<file path="config.mk">
export PLATFORM = asap7
export DESIGN_NAME = fetch_stage
export DESIGN_NICKNAME = d
export VERILOG_FILES = /design/src/rtl/skylark_pkg.sv /design/src/rtl/if_id_reg.sv /design/src/rtl/fetch_stage.sv
export SDC_FILE = /design/constraint.sdc
export NUM_CORES = 1
export LEC_CHECK = 0
export BUFFER_PORTS_ARGS = -buffer_cell BUFx2_ASAP7_75t_R
export CAP_MARGIN = 5
export CORE_MARGIN = 1.5
export CORE_UTILIZATION = 50
export CORNER = TC
export CTS_CLUSTER_SIZE = 20
export DETAILED_ROUTE_END_ITERATION = 10
export GPL_TIMING_DRIVEN = 0
export PLACE_DENSITY_LB_ADDON = 0.1
export SYNTH_ARGS = -nofsm -noshare
export SYNTH_HDL_FRONTEND = slang
export SYNTH_SLANG_ARGS = --single-unit
export TNS_END_PERCENT = 1
</file>
<file path="constraint.sdc">
# times in ps, capacitances in fF
create_clock -name clk -period 384 [get_ports clk]
set_clock_uncertainty 5 [all_clocks]
set_input_delay 57.6 -clock clk [delete_from_list [all_inputs] [get_ports clk]]
set_output_delay 57.6 -clock clk [all_outputs]
set_load 2 [all_outputs]
</file>
<file path="src/rtl/skylark_pkg.sv">
// Shared Skylark-V definitions: word width, NOP encoding, the opcodes the
// control unit decodes, and the fetch FSM state type.
package skylark_pkg;

  localparam int XLEN = 32;

  // ADDI x0,x0,0 -- the canonical bubble
  localparam logic [31:0] NOP_INSTR = 32'h0000_0013;

  localparam logic [6:0] OP_LOAD   = 7'b0000011;
  localparam logic [6:0] OP_STORE  = 7'b0100011;
  localparam logic [6:0] OP_RTYPE  = 7'b0110011;
  localparam logic [6:0] OP_ITYPE  = 7'b0010011;
  localparam logic [6:0] OP_BRANCH = 7'b1100011;
  localparam logic [6:0] OP_JAL    = 7'b1101111;
  localparam logic [6:0] OP_JALR   = 7'b1100111;
  localparam logic [6:0] OP_LUI    = 7'b0110111;
  localparam logic [6:0] OP_AUIPC  = 7'b0010111;

  typedef enum logic [1:0] {BOOT, FETCH, WAIT} fetch_state_t;

endpackage

</file>
<file path="src/rtl/if_id_reg.sv">
// IF/ID pipeline register. Priority: flush/redirect bubble, then stall hold,
// then load of a completed fetch, otherwise bubble.
// Optional macro FETCH_MISALIGN_TRAP_EN adds the misalign tag path.
module if_id_reg
  import skylark_pkg::*;
(
  input  logic            clk,
  input  logic            rst_n,
  input  logic            StallD,
  input  logic            FlushD,
  input  logic            PCSrcE,
  input  logic            loadEn,
  input  logic [XLEN-1:0] instrF,
  input  logic [XLEN-1:0] pcF,
  input  logic [XLEN-1:0] pcPlus4F,
`ifdef FETCH_MISALIGN_TRAP_EN
  input  logic            misF,
  output logic            MisalignD,
`endif
  output logic [XLEN-1:0] InstrD,
  output logic [XLEN-1:0] PCD,
  output logic [XLEN-1:0] PCPlus4D,
  output logic            ValidD
);

  // Register update: bubble on flush/redirect or when nothing valid arrives
  always_ff @(posedge clk or negedge rst_n) begin
    if (!rst_n) begin
      InstrD    <= NOP_INSTR;
      PCD       <= '0;
      PCPlus4D  <= '0;
      ValidD    <= 1'b0;
`ifdef FETCH_MISALIGN_TRAP_EN
      MisalignD <= 1'b0;
`endif
    end else if (!StallD || FlushD || PCSrcE) begin
      if (loadEn && !FlushD && !PCSrcE) begin
`ifdef FETCH_MISALIGN_TRAP_EN
        // a misaligned-redirect landing is tagged and its word suppressed
        InstrD    <= misF ? NOP_INSTR : instrF;
        MisalignD <= misF;
`else
        InstrD    <= instrF;
`endif
        PCD       <= pcF;
        PCPlus4D  <= pcPlus4F;
        ValidD    <= 1'b1;
      end else begin
        InstrD    <= NOP_INSTR;
        PCD       <= '0;
        PCPlus4D  <= '0;
        ValidD    <= 1'b0;
`ifdef FETCH_MISALIGN_TRAP_EN
        MisalignD <= 1'b0;
`endif
      end
    end
  end

endmodule

</file>
<file path="src/rtl/fetch_stage.sv">
// Skylark-V instruction fetch: PCF, imem req/ready FSM, redirect handling
// (immediate or deferred while a fetch is outstanding), plus the IF/ID register.
// Optional macro FETCH_MISALIGN_TRAP_EN: adds MisalignD and traps misaligned
// redirect targets.
module fetch_stage #(
  parameter logic [31:0] RESET_PC = 32'h0000_0000,
  parameter int          XLEN     = 32
) (
  input  logic            clk,
  input  logic            rst_n,
  input  logic            StallF,
  input  logic            StallD,
  input  logic            FlushD,
  input  logic            PCSrcE,
  input  logic [XLEN-1:0] PCTargetE,
  output logic            imem_req,
  output logic [XLEN-1:0] imem_addr,
  input  logic            imem_ready,
  input  logic [XLEN-1:0] imem_rdata,
  output logic [XLEN-1:0] InstrD,
  output logic [XLEN-1:0] PCD,
  output logic [XLEN-1:0] PCPlus4D,
  output logic            ValidD,
  output logic [6:0]      OpD,
  output logic [2:0]      Funct3D,
  output logic            Funct7b5D,
`ifdef FETCH_MISALIGN_TRAP_EN
  output logic            MisalignD,
`endif
  output logic            FetchBusyF
);
  import skylark_pkg::*;

  fetch_state_t    state;
  logic [XLEN-1:0] PCF, pcPlus4F, pendTarget, tgtAligned;
  logic            pendValid, complete, discard, loadEn;

  // the low two target bits never reach PCF; word fetches only
  assign tgtAligned = PCTargetE & ~XLEN'(3);
  assign pcPlus4F   = PCF + XLEN'(4);
  assign imem_req   = (state != BOOT);
  assign imem_addr  = PCF;
  assign FetchBusyF = (state == WAIT) || ((state == FETCH) && !imem_ready);
  assign complete   = imem_req && imem_ready;
  // a word returning under a live or deferred redirect is from the wrong path
  assign discard    = PCSrcE || pendValid;
  assign loadEn     = complete && !discard;

  // PC and fetch FSM; addr is frozen while a request is unanswered
  always_ff @(posedge clk or negedge rst_n) begin
    if (!rst_n) begin
      state      <= BOOT;
      PCF        <= RESET_PC;
      pendValid  <= 1'b0;
      pendTarget <= '0;
    end else begin
      case (state)
        BOOT: begin
          state <= FETCH;
          if (PCSrcE) PCF <= tgtAligned;
        end
        FETCH: begin
          if (imem_ready) begin
            if (PCSrcE)       PCF <= tgtAligned;
            else if (!StallF) PCF <= pcPlus4F;
          end else begin
            state <= WAIT;
            if (PCSrcE) begin
              pendValid  <= 1'b1;
              pendTarget <= tgtAligned;
            end
          end
        end
        WAIT: begin
          if (imem_ready) begin
            state     <= FETCH;
            pendValid <= 1'b0;
            if (PCSrcE)         PCF <= tgtAligned;
            else if (pendValid) PCF <= pendTarget;
            else if (!StallF)   PCF <= pcPlus4F;
          end else if (PCSrcE) begin
            pendValid  <= 1'b1;
            pendTarget <= tgtAligned;
          end
        end
        default: state <= BOOT;
      endcase
    end
  end

`ifdef FETCH_MISALIGN_TRAP_EN
  logic misArm;

  // arm the trap on a misaligned redirect; disarm once the landing word enters Decode
  always_ff @(posedge clk or negedge rst_n) begin
    if (!rst_n)                                misArm <= 1'b0;
    else if (PCSrcE)                           misArm <= (PCTargetE[1:0] != 2'b00);
    else if (loadEn && !StallD && !FlushD)     misArm <= 1'b0;
  end
`endif

  if_id_reg uIfId (
    .clk      (clk),
    .rst_n    (rst_n),
    .StallD   (StallD),
    .FlushD   (FlushD),
    .PCSrcE   (PCSrcE),
    .loadEn   (loadEn),
    .instrF   (imem_rdata),
    .pcF      (PCF),
    .pcPlus4F (pcPlus4F),
`ifdef FETCH_MISALIGN_TRAP_EN
    .misF     (misArm),
    .MisalignD(MisalignD),
`endif
    .InstrD   (InstrD),
    .PCD      (PCD),
    .PCPlus4D (PCPlus4D),
    .ValidD   (ValidD)
  );

  assign OpD       = InstrD[6:0];
  assign Funct3D   = InstrD[14:12];
  assign Funct7b5D = InstrD[30];

endmodule

</file>
* Yosys cells after proc, flatten, opt, wreduce, memory -nomap -nowiden
Index checks and enable logic that the tools add are counted.
** Storage, ports and cells
- Input port bits :: 71
- Register bits after elaboration :: 162
- Logic and storage cells :: 58
- Output and inout port bits :: 142
** Operators by class
- Muxes and demuxes :: 19
- Reductions and logical operators :: 23
- $add $sub $neg :: 1
- Bitwise gates (word level) :: 1
- Equal/unequal tests :: 6
** Operators with widths (count)
- 32-bit two-way mux :: 10
- 32-bit one-hot mux with 3 select lines :: 1
- 32-bit by 3-bit adder with 32-bit output (second input constant) :: 1
- 2-bit inequality test (second input constant) :: 4
- 2-bit one-hot mux with 3 select lines :: 1
- 1-bit logical AND :: 5
- 1-bit logical NOT :: 5
- 1-bit logical OR :: 4
- 1-bit two-way mux :: 4
- 2-bit two-way mux :: 2
- 2-bit AND reduction :: 2
- 4-bit AND reduction :: 1
- 2-bit nonzero test :: 2
- 3-bit AND reduction :: 1
- 3-bit nonzero test :: 1
- 2-bit by 1-bit == test with 1-bit output (second input constant) :: 1
- 2-bit == test (second input constant) :: 1
- 2-bit logical NOT :: 1
- 1-bit one-hot mux with 2 select lines :: 1
- 2-bit OR reduction :: 1
- 1-bit inverter :: 1

* Logic depth before layout (Yosys ltp)
Gate-level depths: netlist of run 1.
- Depth after elaboration :: 6
- Mapped depth :: 8
- Mapped depth without buffers :: 5

* By module
A second synthesis of run 1 with hierarchy kept.
** Unflattened totals
- Cells, all modules :: 1071
- Area total of the unflattened synthesis :: 143.394 um2
** By module, submodules not included
- if_id_reg :: times used 1, sequential area each 36.771 um2, area an instance 72.652 um2, cells each 529
- fetch_stage :: times used 1, sequential area each 23.882 um2, area an instance 70.742 um2, cells each 542

* Least setup slack after synthesis of run 1
No wires, ideal clock.
- Path type :: register -> register
- From :: reg PCF[3], in the netlist imem_addr[3]
- To :: reg PCF[26], in the netlist imem_addr[26]
- Setup slack :: 56.9 ps
- Buffers on the path :: 2
- Data required time :: 370.4 ps
- Stages on the path, launching flop included :: 8
- Clock period less this slack :: 327.1 ps
- Arrival :: 313.5 ps
- Setup time :: 8.6 ps
- Cell sequence :: DFFASRHQNx1 -> BUFx4f -> OR5x1 -> BUFx3 -> OR4x1 -> OR5x1 -> OA211x2 -> OA22x2
** On the way
- Cells in the longest elaborated chain, start to end :: 6
- Elaborated cells between the ends (all ways) :: 8
- Classes of those cells :: 1 x add/sub; 7 x mux
** Ends and longest elaborated chain
- start, declared :: RTL line fetch_stage.sv:35 : logic [XLEN-1:0] PCF, pcPlus4F, pendTarget, tgtAligned;
- start signal, assigned :: RTL line fetch_stage.sv:60 : if (PCSrcE) PCF <= tgtAligned;
- start signal, assigned :: RTL line fetch_stage.sv:64 : if (PCSrcE) PCF <= tgtAligned;
- start signal, assigned :: RTL line fetch_stage.sv:65 : else if (!StallF) PCF <= pcPlus4F;
- 32-bit by 3-bit adder with 32-bit output (*) :: RTL line fetch_stage.sv:40 : assign pcPlus4F = PCF + XLEN'(4);
- 32-bit two-way mux (*) :: RTL line fetch_stage.sv:65, fetch_stage.sv:80
- 32-bit two-way mux :: RTL line fetch_stage.sv:79 : else if (pendValid) PCF <= pendTarget;
- 32-bit two-way mux :: RTL line fetch_stage.sv:78 : if (PCSrcE) PCF <= tgtAligned;
- 32-bit two-way mux :: RTL line fetch_stage.sv:75 : if (imem_ready) begin
- 32-bit one-hot mux with 3 select lines (*) :: RTL line fetch_stage.sv:57 : case (state)
Mark *: on every way between the ends. The rest lies on a longest branch, timed or not. The select of a mux whose other input is x is not followed.
A chain may end at the register's enable or synchronous reset.

* Worst setup path in the final report of run 1
- From :: reg state[0]
- To :: reg PCF[27], in the netlist imem_addr[27]
** On the way
- Cells in the longest elaborated chain, start to end :: 3
- Elaborated cells between the ends (all ways) :: 9
- Classes of those cells :: 5 x eq/ne; 1 x mux; 3 x reduce/logical
** Ends and longest elaborated chain
- start, declared :: RTL line fetch_stage.sv:34 : fetch_state_t state;
- start signal, assigned :: RTL line fetch_stage.sv:52 : state <= BOOT;
- start signal, assigned :: RTL line fetch_stage.sv:59 : state <= FETCH;
- start signal, assigned :: RTL line fetch_stage.sv:67 : state <= WAIT;
- 2-bit by 1-bit == test with 1-bit output, or another cell as far along :: RTL line fetch_stage.sv:57
- 2-bit inequality test (no source line) / 3-bit nonzero test (equally long branches)
- 4-bit AND reduction (no source line)
Several ways; a longest one is shown, not always the timed one.

==> results of run 1 <==
[report_power, final]
group	switching [mW]	internal, mW	leakage, nW	total [mW]
clock network	0.222	0.227	7.56	0.449
registers	0.119	0.518	24.3	0.636
logic	0.577	0.457	81.6	1.03
[path summary, 6_finish.rpt]
path / startpoint / endpoint / slack (ps) / cells after the start
setup / recovery: state[0]$_DFFE_PN0P_ / imem_addr[27]$_DFFE_PN0P_ / 15 / 7
hold / removal: PCTargetE[25] / pendTarget[25]$_DFFE_PN0P_ / 4 / 3
setup reg to reg: state[0]$_DFFE_PN0P_ / imem_addr[27]$_DFFE_PN0P_ / 15 / 7
hold reg to reg: uIfId.PCPlus4D[12]$_DFFE_PN0P_ / uIfId.PCPlus4D[12]$_DFFE_PN0P_ / 52 / 1
max in group asynchronous: rst_n / uIfId.PCPlus4D[31]$_DFFE_PN0P_ / 227 / 5
min in group asynchronous: rst_n / imem_addr[29]$_DFFE_PN0P_ / 6 / 3
[synthesized netlist by cell type (5+ instances only)]
master,instances,area (sq um)
DFFASRHQNx1,156,59.1
INVx1,146,6.39
AO32x1,85,9.91
BUFx2,81,5.90
AO21x1,56,4.90
NOR2x1,46,4.02
NAND2x1,30,2.62
AND3x1,27,2.36
AO221x1,24,3.50
OR3x1,22,1.92
OR4x1,20,2.04
OA211x2,17,1.98
OR2x2,15,1.31
XNOR2x2,13,2.08
AND2x2,12,1.05
AOI21x1,12,1.40
OA22x2,12,1.75
OA21x2,8,0.816
AND4x1,7,0.714
OAI22x1,7,1.02
NOR3x1,6,0.962
OAI21x1,6,0.700
AO22x1,5,0.656
AOI221x1,5,1.02
AOI22x1,5,0.729
OA31x2,5,1.09
[timing repair]
item                       CTS  global route
hold endpoints to repair   118            21
hold buffers                74            21
resized for setup            0             0
setup endpoints to repair    0             0
[cells in the final DEF, fill, tap and decap left out, drive strengths merged, types with 7 or more instances in the layout]
master and n:
BUF 403, INV 155, OAI22 7, OA21 8, OR4 20, OR2 15, OR3 22, NOR2 46
DFFASRHQN 156, AOI21 12, AND3 27, NAND2 30, AO21 56, AO221 24, OA211 17, AND4 7
AND2 12, AO32 85, TIEHI 156, XNOR2 13, OA22 12
[cells by family (layout without fill, tap and decap cells)]
family | after synthesis | count (layout) | share of synthesized area (%)
AO/OA/AOI/OAI | 257 | 257 | 25.4
XOR/XNOR | 14 | 14 | 1.81
adder cells (fa/ha/maj) | 1 | 1 | 0.106
buffers and inverters | 230 | 562 | 10.1
flip-flops | 156 | 156 | 47.7
other | 2 | 162 | 0.0705
AND/OR/NAND/NOR | 196 | 196 | 14.9
[routing by layer]
metal | up-vias | share of wire, %
M7 | - | 0
M6 | 2 | 0
M5 | 4 | 4.1
M4 | 140 | 15
M3 | 1063 | 45
M2 | 5856 | 35
M1 | 3832 | -
[state kept, by name (all words and copies together) (netlist names)]
name and cells:
uIfId.PCD 30, uIfId.ValidD 1, uIfId.InstrD 32, uIfId.PCPlus4D 30, pendValid 1, pendTarget 30
imem_addr 30, state 2
[per-stage QoR]
stage	utilization [%]	total power, mW
floorplan	-	1.40
global placement	61.7	1.64
detailed placement	62.1	1.65
CTS	66.8	2.11
global route	67.5	2.19
finish	67.5	2.12
[final cells by class]
cell class,instances,area share (%)
tie cells,162,4.34
plain buffers,84,3.80
repair buffers,300,13.9
inverters,146,3.91
clock inverters,13,1.43
flip-flops and latches,156,36.2
well taps,114,2.04
clock buffers,19,2.31
multi-input cells,468,32.0
[worst register-to-register path: stages, from the launching register on]
cell and delay, ps:
DFFASRHQNx1 66, BUFx2 40, INVx1 30, OR3x1 63
BUFx2 58, OA22x2 36, OA211x2 32, AOI22x1 15
==> flow_summary_export.csv, run 1 <==
group,metric,value,unit
global_routing,overflow,0,
global_routing,grt_start_max_net_pins,56,
cells_and_area,layout-drive-gt1-share,37.6,%
cells_and_area,multi_input_area,52.3,sq um
clock_tree,clock_tree.root_cell,"BUFx4",
place,portBuffers,203,
sta,fmax,2710,MHz
critical_path,cp-end-kind,"flop",
drt,route.detailed.drc,0,
global_routing,grt_pass1_vias,9465,
drt,drt-initial-drc-count,382,
critical_path,crit_top_cell,"BUFx2",
drt,m2_length,1270,um
critical_path,crit_path_top_delay_cell,"DFFASRHQNx1",
critical_path,arrival,426,ps
global_routing,use_m2,30.1,%
cells_and_area,num_antenna_cells,0,
logic_synthesis,postSynthAreaPerCell,0.145,sq um
logic_synthesis,ys_warn_count,1,
die,io_pins,213,
drt,wl_m3,1630,um
place,placed_area,150,sq um
drt,via_per_inst,7.45,
drt,first_pass_iters,4,
drt,vias,10900,
cells_and_area,nFillCells,1369,
clock_tree,clkTransAtPathRegs,19,ps
die,die_h,18.8,um
clock_tree,clock-sinks,156,
sta,hold_viol,0,
clock_tree,postCtsSetupRepairBufs,0,
sta,final.period_utilization,96.1,%
critical_path,slowest_delay,66,ps
sta,drv_slew,0,
clock_tree,cts_max_path_buffers,2,
sta,setup_tns,0,ps
place,gp_congestion,0.599,
cells_and_area,nets,1406,
clock_tree,clk_latency,87,ps
logic_synthesis,ys.flop_type,"DFFASRHQNx1",
global_routing,grt_most_used_layer,"M2",
global_routing,grt_first_pass_wirelength,5340,um
power,p_leak,113,nW
cells_and_area,area_growth,31.5,%
power,vdd_drop_max,4.90,mV
logic_synthesis,netlist_instances,856,
place,dp_cells,1335,
sta,rsz0062_at_grt,"no",
power,power_density,13000,nW/um^2
logic_synthesis,yosysSeqAreaShare,47.7,%
critical_path,cp-start-kind,"flop",
logic_synthesis,synth_seq_cells,156,
clock_tree,cts_made_buffers,17,
cells_and_area,fin_area,163,sq um
drt,m4_length,543,um
logic_synthesis,synthDistinctLibCells,38,
clock_tree,cts_tree,"built",
clock_tree,htree_levels,4,
global_routing,grt_util_m3,22.6,%
global_routing,grt_use_total,12.0,%
critical_path,path_max_fanout,10,
place,place_hpwl,2690,um
flow_run,cap_viol_max_count,0,
logic_synthesis,async_flop_share,100,%
die,rows,57,
logic_synthesis,synth_area,124,sq um
drt,routed_wl,3590,um
cells_and_area,register_area,59.1,sq um
sta,worstMarginPinSlew,119,ps
min_path,hold_path_class,"in -> reg",
die,initial_utilization,51.3,%
drt,wl_per_cell,2.46,um
sta,worst_slack,15.1,ps
die,dieArea,352,sq um
drt,antenna_left,0,
die,fp.coreArea,242,sq um
status,status,"completed",
critical_path,worstPathRequired,441,ps
critical_path,cp_top_family,"buffers and inverters",
sta,hold_slack,4.14,ps
cells_and_area,stdcell_count,1462,
critical_path,path_cells,"BUFx2 > INVx1 > OR3x1 > BUFx2 > OA22x2 > OA211x2 > AOI22x1",
place,pre_cts_slack,24.7,ps
sta,relSlewSlack,62.7,%
sta,finalCriticalPeriod,369,ps
critical_path,cp.buffers_inverters,3,
global_routing,use_m4,3.47,%
critical_path,setup.worst_path.class,"reg -> reg",
die,die_x,18.8,um
sta,setup_viol,0,
Power figures use the tool's default switching activity.
==> run 2: changes to the inputs <==
CORE_ASPECT_RATIO = 0.9   (was default)
==> run 2 against run 1 <==
Against the previous run:
- first-iteration DRC count down 24%
- largest power group unchanged
- worst hold slack worse by 0.051 ps
- largest cell class unchanged
- critical path type unchanged
- sequential share of layout area about the same
- flip-flop and latch count did not move
- design area about the same
- wire length increased by 2.3%
- setup slack got worse by 5.4 ps
- die area about the same
==> flow_summary_export.csv, run 2 (synthesized netlist as in run 1, its figures left out) <==
group,metric,value,unit
clock_tree,clock-sinks,156,
place,place_hpwl,2720,um
global_routing,grt_pass1_vias,9569,
clock_tree,cts_made_buffers,17,
clock_tree,cts_max_path_buffers,2,
cells_and_area,nets,1406,
sta,worstMarginPinSlew,132,ps
min_path,hold_path_class,"in -> reg",
sta,relSlewSlack,58.8,%
flow_run,cap_viol_max_count,0,
critical_path,setup.worst_path.class,"reg -> reg",
critical_path,worstPathRequired,442,ps
power,pwr-share-clk,20.3,%
global_routing,grt_util_m3,22.8,%
cells_and_area,final_util,67.5,%
die,initial_utilization,51.3,%
sta,fmax,2670,MHz
sta,final.period_utilization,97.5,%
cells_and_area,nFillCells,1324,
drt,route.detailed.drc,0,
place,pre_cts_slack,19.5,ps
global_routing,grt_use_total,12.2,%
global_routing,grt_most_used_layer,"M2",
sta,worst_slack,9.63,ps
critical_path,cp-start-kind,"flop",
critical_path,cp-end-kind,"flop",
sta,rsz0062_at_grt,"no",
power,power_switching_share,43.8,%
clock_tree,clk_latency,86,ps
global_routing,grt_start_max_net_pins,45,
drt,vias,10900,
die,io_pins,213,
power,p_leak,114,nW
drt,first_pass_iters,4,
sta,finalCriticalPeriod,374,ps
cells_and_area,largest_reg_flops,32,
clock_tree,clock_tree.root_cell,"BUFx4",
global_routing,overflow,0,
place,placed_area,150,sq um
die,fp.coreArea,242,sq um
die,die_h,17.9,um
cells_and_area,area_growth,31.5,%
drt,antenna_left,0,
power,intPower,1.18,mW
critical_path,arrival,432,ps
die,die_x,19.6,um
cells_and_area,top_register,"uIfId.InstrD",
power,switching_power,0.920,mW
power,power_frac_seq,30.2,%
die,rows,54,
clock_tree,cts_tree,"built",
power,power_density,12900,nW/um^2
drt,routed_wl,3680,um
global_routing,grt_first_pass_wirelength,5410,um
status,status,"completed",
cells_and_area,fin_area,163,sq um
cells_and_area,num_antenna_cells,0,
sta,drv_slew,0,
drt,drt-initial-drc-count,292,
drt,wl_per_cell,2.53,um
power,vdd_drop_max,5.23,mV
die,dieArea,352,sq um
sta,hold_viol,0,
sta,setup_viol,0,
cells_and_area,final_cell_mix,"377 x BUFx2, 156 x DFFASRHQNx1, 156 x TIEHIx1, 146 x INVx1, 85 x AO32x1",
place,gp_congestion,0.596,
clock_tree,htree_levels,4,
clock_tree,clkTransAtPathRegs,18,ps
cells_and_area,layout_commonest_cell,"BUFx2",
clock_tree,cts_resized,0,
global_routing,use_m2,30.0,%
drt,via_per_inst,7.50,
power,pwr-share-comb,49.4,%
cells_and_area,layout-drive-gt1-share,37.6,%
global_routing,use_m4,4.42,%
critical_path,path_max_fanout,10,
place,portBuffers,203,
==> run 2: changes by cell type in the layout (fill, tap and decap cells not counted), sizes merged <==
cell and delta:
CKINVDC +1, BUF -2
==> run 2: path summary, 6_finish.rpt <==
check	from	end	slack [ps]	depth (start not counted)
setup / recovery	state[0]$_DFFE_PN0P_	imem_addr[27]$_DFFE_PN0P_	10	7
max in group asynchronous	rst_n	uIfId.InstrD[0]$_DFFE_PN1P_	263	5
hold reg to reg	uIfId.PCPlus4D[14]$_DFFE_PN0P_	uIfId.PCPlus4D[14]$_DFFE_PN0P_	51	1
min in group asynchronous	rst_n	uIfId.PCD[16]$_DFFE_PN0P_	12	4
setup reg to reg	state[0]$_DFFE_PN0P_	imem_addr[27]$_DFFE_PN0P_	10	7
hold / removal	imem_rdata[31]	uIfId.InstrD[31]$_DFFE_PN0P_	4	3
==> run 2: worst max-delay path: stages, from the launching register on <==
cell and delay, ps:
DFFASRHQNx1 66, BUFx2 40, INVx1 29, OR3x1 66, BUFx2 58, OA22x2 35, OA211x2 33, AOI22x1 14
==> run 2: area by class of cell <==
type,count,area (sq um),share of cell area [%]
plain buffers,84,6.20,3.80
clock buffers,17,3.37,2.06
clock inverters,14,2.58,1.58
inverters,146,6.39,3.91
multi-input cells,468,52.3,32.0
flip-flops and latches,156,59.1,36.2
well taps,108,3.15,1.93
tie cells,162,7.09,4.34
repair buffers,300,23.0,14.1
==> run 2: layer usage <==
layer / wire (um) / vias to the layer above
M1: - / 3831
M2: 1300 / 5907
M7: 0 / -
M5: 147 / 0
M6: 0 / 0
M4: 575 / 143
M3: 1660 / 1032
==> run 2: what timing repair did <==
item,CTS,global route
endpoints found under the setup margin,0,0
setup buffers,0,0
endpoints found under the hold margin,96,22
hold buffers,72,22
==> run 2: through the flow <==
stage          TNS, ps  hold WS, ps  cells  power [mW]
5_1_grt              0        0.297   1455        2.16
2_1_floorplan        0         25.9   1016        1.40
6_report             0         4.08   1455        2.10
3_3_place_gp      -251         51.7   1327        1.64
4_1_cts              0       0.0210   1433        2.09
3_5_place_dp         0         52.1   1330        1.65
==> run 2: power by group through the flow <==
stage,sequential (mW),clock [mW],combinational [mW]
floorplan,0.622,0,0.783
global placement,0.642,0,0.997
detailed placement,0.642,0,1.01
CTS,0.633,0.429,1.02
global route,0.641,0.443,1.08
finish,0.636,0.427,1.04
==> run 3: changes to the inputs <==
CORE_UTILIZATION = 57   (was 50)
SYNTH_HIERARCHICAL = 1   (was default)
SYNTH_MINIMUM_KEEP_SIZE = 0   (was default)
clock period = 353 ps   (was 384 ps; I/O delays follow)
==> run 3 against run 2 <==
Against the previous run:
- the run now ends with setup timing unresolved
- synthesized cell count grew 25%
- final cell count grew 16%
- critical path depth is the same
- critical path type unchanged
- register-to-register slack lost 16 ps
- flip-flop and latch count grew 4
- area after synthesis grew 16%
- combinational power grew 14%
- sequential power grew 5.7%
- count of clock-buffer cells in the layout grew 3
- clock power grew 13%
- worst hold slack lost 2.5 ps
- wire length grew 4.2%
==> flow_summary_export.csv, run 3 <==
group,metric,value,unit
drt,m4_length,507,um
critical_path,path_cells,"OR5x1 > OR4x2 > BUFx6f > OR3x1 > AOI21x1 > AND3x1 > OA21x2",
logic_synthesis,ys_top_cells_by_area,"DFFASRHQNx1 42%, OA21x2 8.4%, AND2x2 7.3%",
sta,finalCriticalPeriod,359,ps
clock_tree,clkTransAtPathRegs,19,ps
cells_and_area,final_util,74.4,%
global_routing,grt_use_total,12.8,%
logic_synthesis,ys_warn_count,33,
power,power_density,12700,nW/um^2
sta,setup_tns,-7.82,ps
die,die_x,19.7,um
drt,via_per_inst,7.07,
logic_synthesis,netlist_instances,1071,
critical_path,setup.worst_path.class,"reg -> reg",
min_path,min_path_cells,3,
die,dieArea,356,sq um
drt,first_pass_iters,4,
critical_path,rr_worst_depth,7,
cells_and_area,top_regs,"uIfId/InstrD (32), uIfId/PCD (32), uIfId/PCPlus4D (32)",
global_routing,grt_first_pass_wirelength,5760,um
sta,worst_slack,-6.16,ps
drt,route.detailed.drc,0,
drt,antenna_left,0,
logic_synthesis,synth_seq_cells,160,
sta,relSlewSlack,41.4,%
critical_path,arrival,421,ps
drt,vias,12000,
cells_and_area,area_growth,28.5,%
cells_and_area,register_area,60.7,sq um
sta,hold_slack,1.59,ps
min_path,hold_path_class,"in -> reg",
critical_path,r2r_slack,-6,ps
critical_path,cp-start-kind,"flop",
drt,drt-initial-drc-count,303,
clock_tree,cts_made_buffers,17,
clock_tree,clk_latency,88,ps
cells_and_area,nFillCells,1346,
logic_synthesis,ys.flop_type,"DFFASRHQNx1",
critical_path,cp_top_family,"simple AND/OR/NAND/NOR gates",
drt,wl_per_cell,2.26,um
global_routing,overflow,0,
sta,rsz0062_at_grt,"yes",
cells_and_area,nets,1643,
status,violations,"setup timing",
status,status,"complete, but fails checks",
die,io_pins,213,
sta,worstMarginPinSlew,187,ps
critical_path,worstPathRequired,415,ps
logic_synthesis,yosys.area.top_type,"DFFASRHQNx1",
sta,setup_viol,2,
cells_and_area,fin_area,184,sq um
cells_and_area,final_cell_mix,"370 x BUFx2, 160 x DFFASRHQNx1, 160 x TIEHIx1, 150 x INVx1",
power,vdd_drop_max,6.39,mV
critical_path,crit_path_top_delay_cell,"DFFASRHQNx1",
logic_synthesis,async_flop_share,100,%
global_routing,grt_pass1_vias,10600,
clock_tree,cts_tree,"built",
critical_path,path_max_fanout,5,
drt,m2_length,1350,um
die,rows,55,
critical_path,crit_cells,7,
critical_path,slowest_delay,76,ps
logic_synthesis,synthDistinctLibCells,43,
clock_tree,cts_max_path_buffers,2,
sta,fmax,2780,MHz
flow_run,cap_viol_max_count,0,
critical_path,cp-end-kind,"flop",
sta,hold_viol,0,
die,initial_utilization,57.9,%
power,p_leak,148,nW
logic_synthesis,synth_top_area_share,42.3,%
drt,wl_m3,1900,um
sta,final.period_utilization,102,%
place,portBuffers,208,
place,pre_cts_slack,-42.4,ps
global_routing,grt_start_max_net_pins,62,
sta,drv_slew,0,
cells_and_area,layout_commonest_cell,"BUFx2",
drt,routed_wl,3830,um
clock_tree,clock-sinks,160,
logic_synthesis,yosysMostFrequentCell,"DFFASRHQNx1",
place,place_hpwl,2800,um
die,fp.coreArea,248,sq um
critical_path,cp.buffers_inverters,1,
clock_tree,clock_tree.root_cell,"BUFx4",
logic_synthesis,synth_area,143,sq um
cells_and_area,num_antenna_cells,0,
cells_and_area,layout-drive-gt1-share,47.7,%
clock_tree,htree_levels,4,
logic_synthesis,synth_top_cells_by_count,"160 x DFFASRHQNx1, 150 x INVx1, 119 x AND2x2, 118 x OA21x2, 116 x AND3x1",
place,gp_congestion,0.582,
logic_synthesis,yosysSeqAreaShare,42.3,%
place,placed_area,170,sq um
die,die_h,18.0,um
logic_synthesis,postSynthAreaPerCell,0.134,sq um
cells_and_area,multi_input_area,67.2,sq um
==> run 3: stage by stage <==
stage | std cells | power, mW
6_report | 1694 | 2.34
5_1_grt | 1694 | 2.41
4_1_cts | 1679 | 2.32
3_5_place_dp | 1554 | 1.82
3_3_place_gp | 1552 | 1.80
2_1_floorplan | 1234 | 1.57
==> run 3: power breakdown <==
part	leakage, nW	internal (mW)	switching (mW)
clock	7.30	0.250	0.231
combinational	116	0.542	0.645
sequential	24.8	0.559	0.112
total	148	1.35	0.988
==> run 3: area by class of cell <==
| type | instances | area share, % |
|---|---|---|
| multi-input cells | 656 | 36.5 |
| flip-flops and latches | 160 | 32.9 |
| repair buffers | 320 | 13.2 |
| plain buffers | 99 | 4.80 |
| tie cells | 166 | 3.94 |
| inverters | 152 | 3.64 |
| clock buffers | 20 | 2.14 |
| well taps | 110 | 1.74 |
| clock inverters | 11 | 1.08 |
==> run 3: tightest hold or removal path: cells and delay by family <==
kind / cells / cell delay [ps]
buffers and inverters: 2 / 34
AOI/OAI and AO/OA: 1 / 21
==> run 3: routing by layer <==
metal | vias to the layer above | GRT usage (%) | share of wire [%]
M1 | 4393 | - | -
M2 | 6457 | 30.6 | 35
M3 | 1012 | 26.5 | 50
M4 | 117 | 3.17 | 13
M5 | 2 | 1.84 | 2.0
M6 | 0 | 0 | 0
M7 | - | 0 | 0
==> run 3: path summary, 6_finish.rpt <==
| check | from | to |
|---|---|---|
| min reg2reg | pendTarget[22]$_DFFE_PN0P_ | pendTarget[22]$_DFFE_PN0P_ |
| max | imem_addr[4]$_DFFE_PN0P_ | uIfId/PCPlus4D[29]$_DFFE_PN0P_ |
| min in group asynchronous | rst_n | uIfId/InstrD[0]$_DFFE_PN1P_ |
| max reg2reg | imem_addr[4]$_DFFE_PN0P_ | uIfId/PCPlus4D[29]$_DFFE_PN0P_ |
| min | PCTargetE[24] | pendTarget[24]$_DFFE_PN0P_ |
| max in group asynchronous | rst_n | imem_addr[24]$_DFFE_PN0P_ |
==> run 3: kinds of logic (layout without fill, tap and decap cells) <==
group | count (synthesis) | in the layout | share of synthesized area (%)
AO/OA/AOI/OAI | 268 | 268 | 21.2
XOR/XNOR | 20 | 20 | 2.24
adder cells (fa/ha/maj) | 1 | 1 | 0.0915
buffers and inverters | 252 | 602 | 10.8
flip-flops | 160 | 160 | 42.3
other | 3 | 166 | 0.0915
AND/OR/NAND/NOR | 367 | 367 | 23.3
==> run 3: repair_timing <==
item                                    in CTS  in global routing
gates resized for setup                      4                  6
hold buffers                                85                 11
gates cloned                                 1                  0
endpoints found under the setup margin      18                 37
pin swaps                                    3                  6
hold endpoints to repair                   112                 12
setup buffers                                8                  5
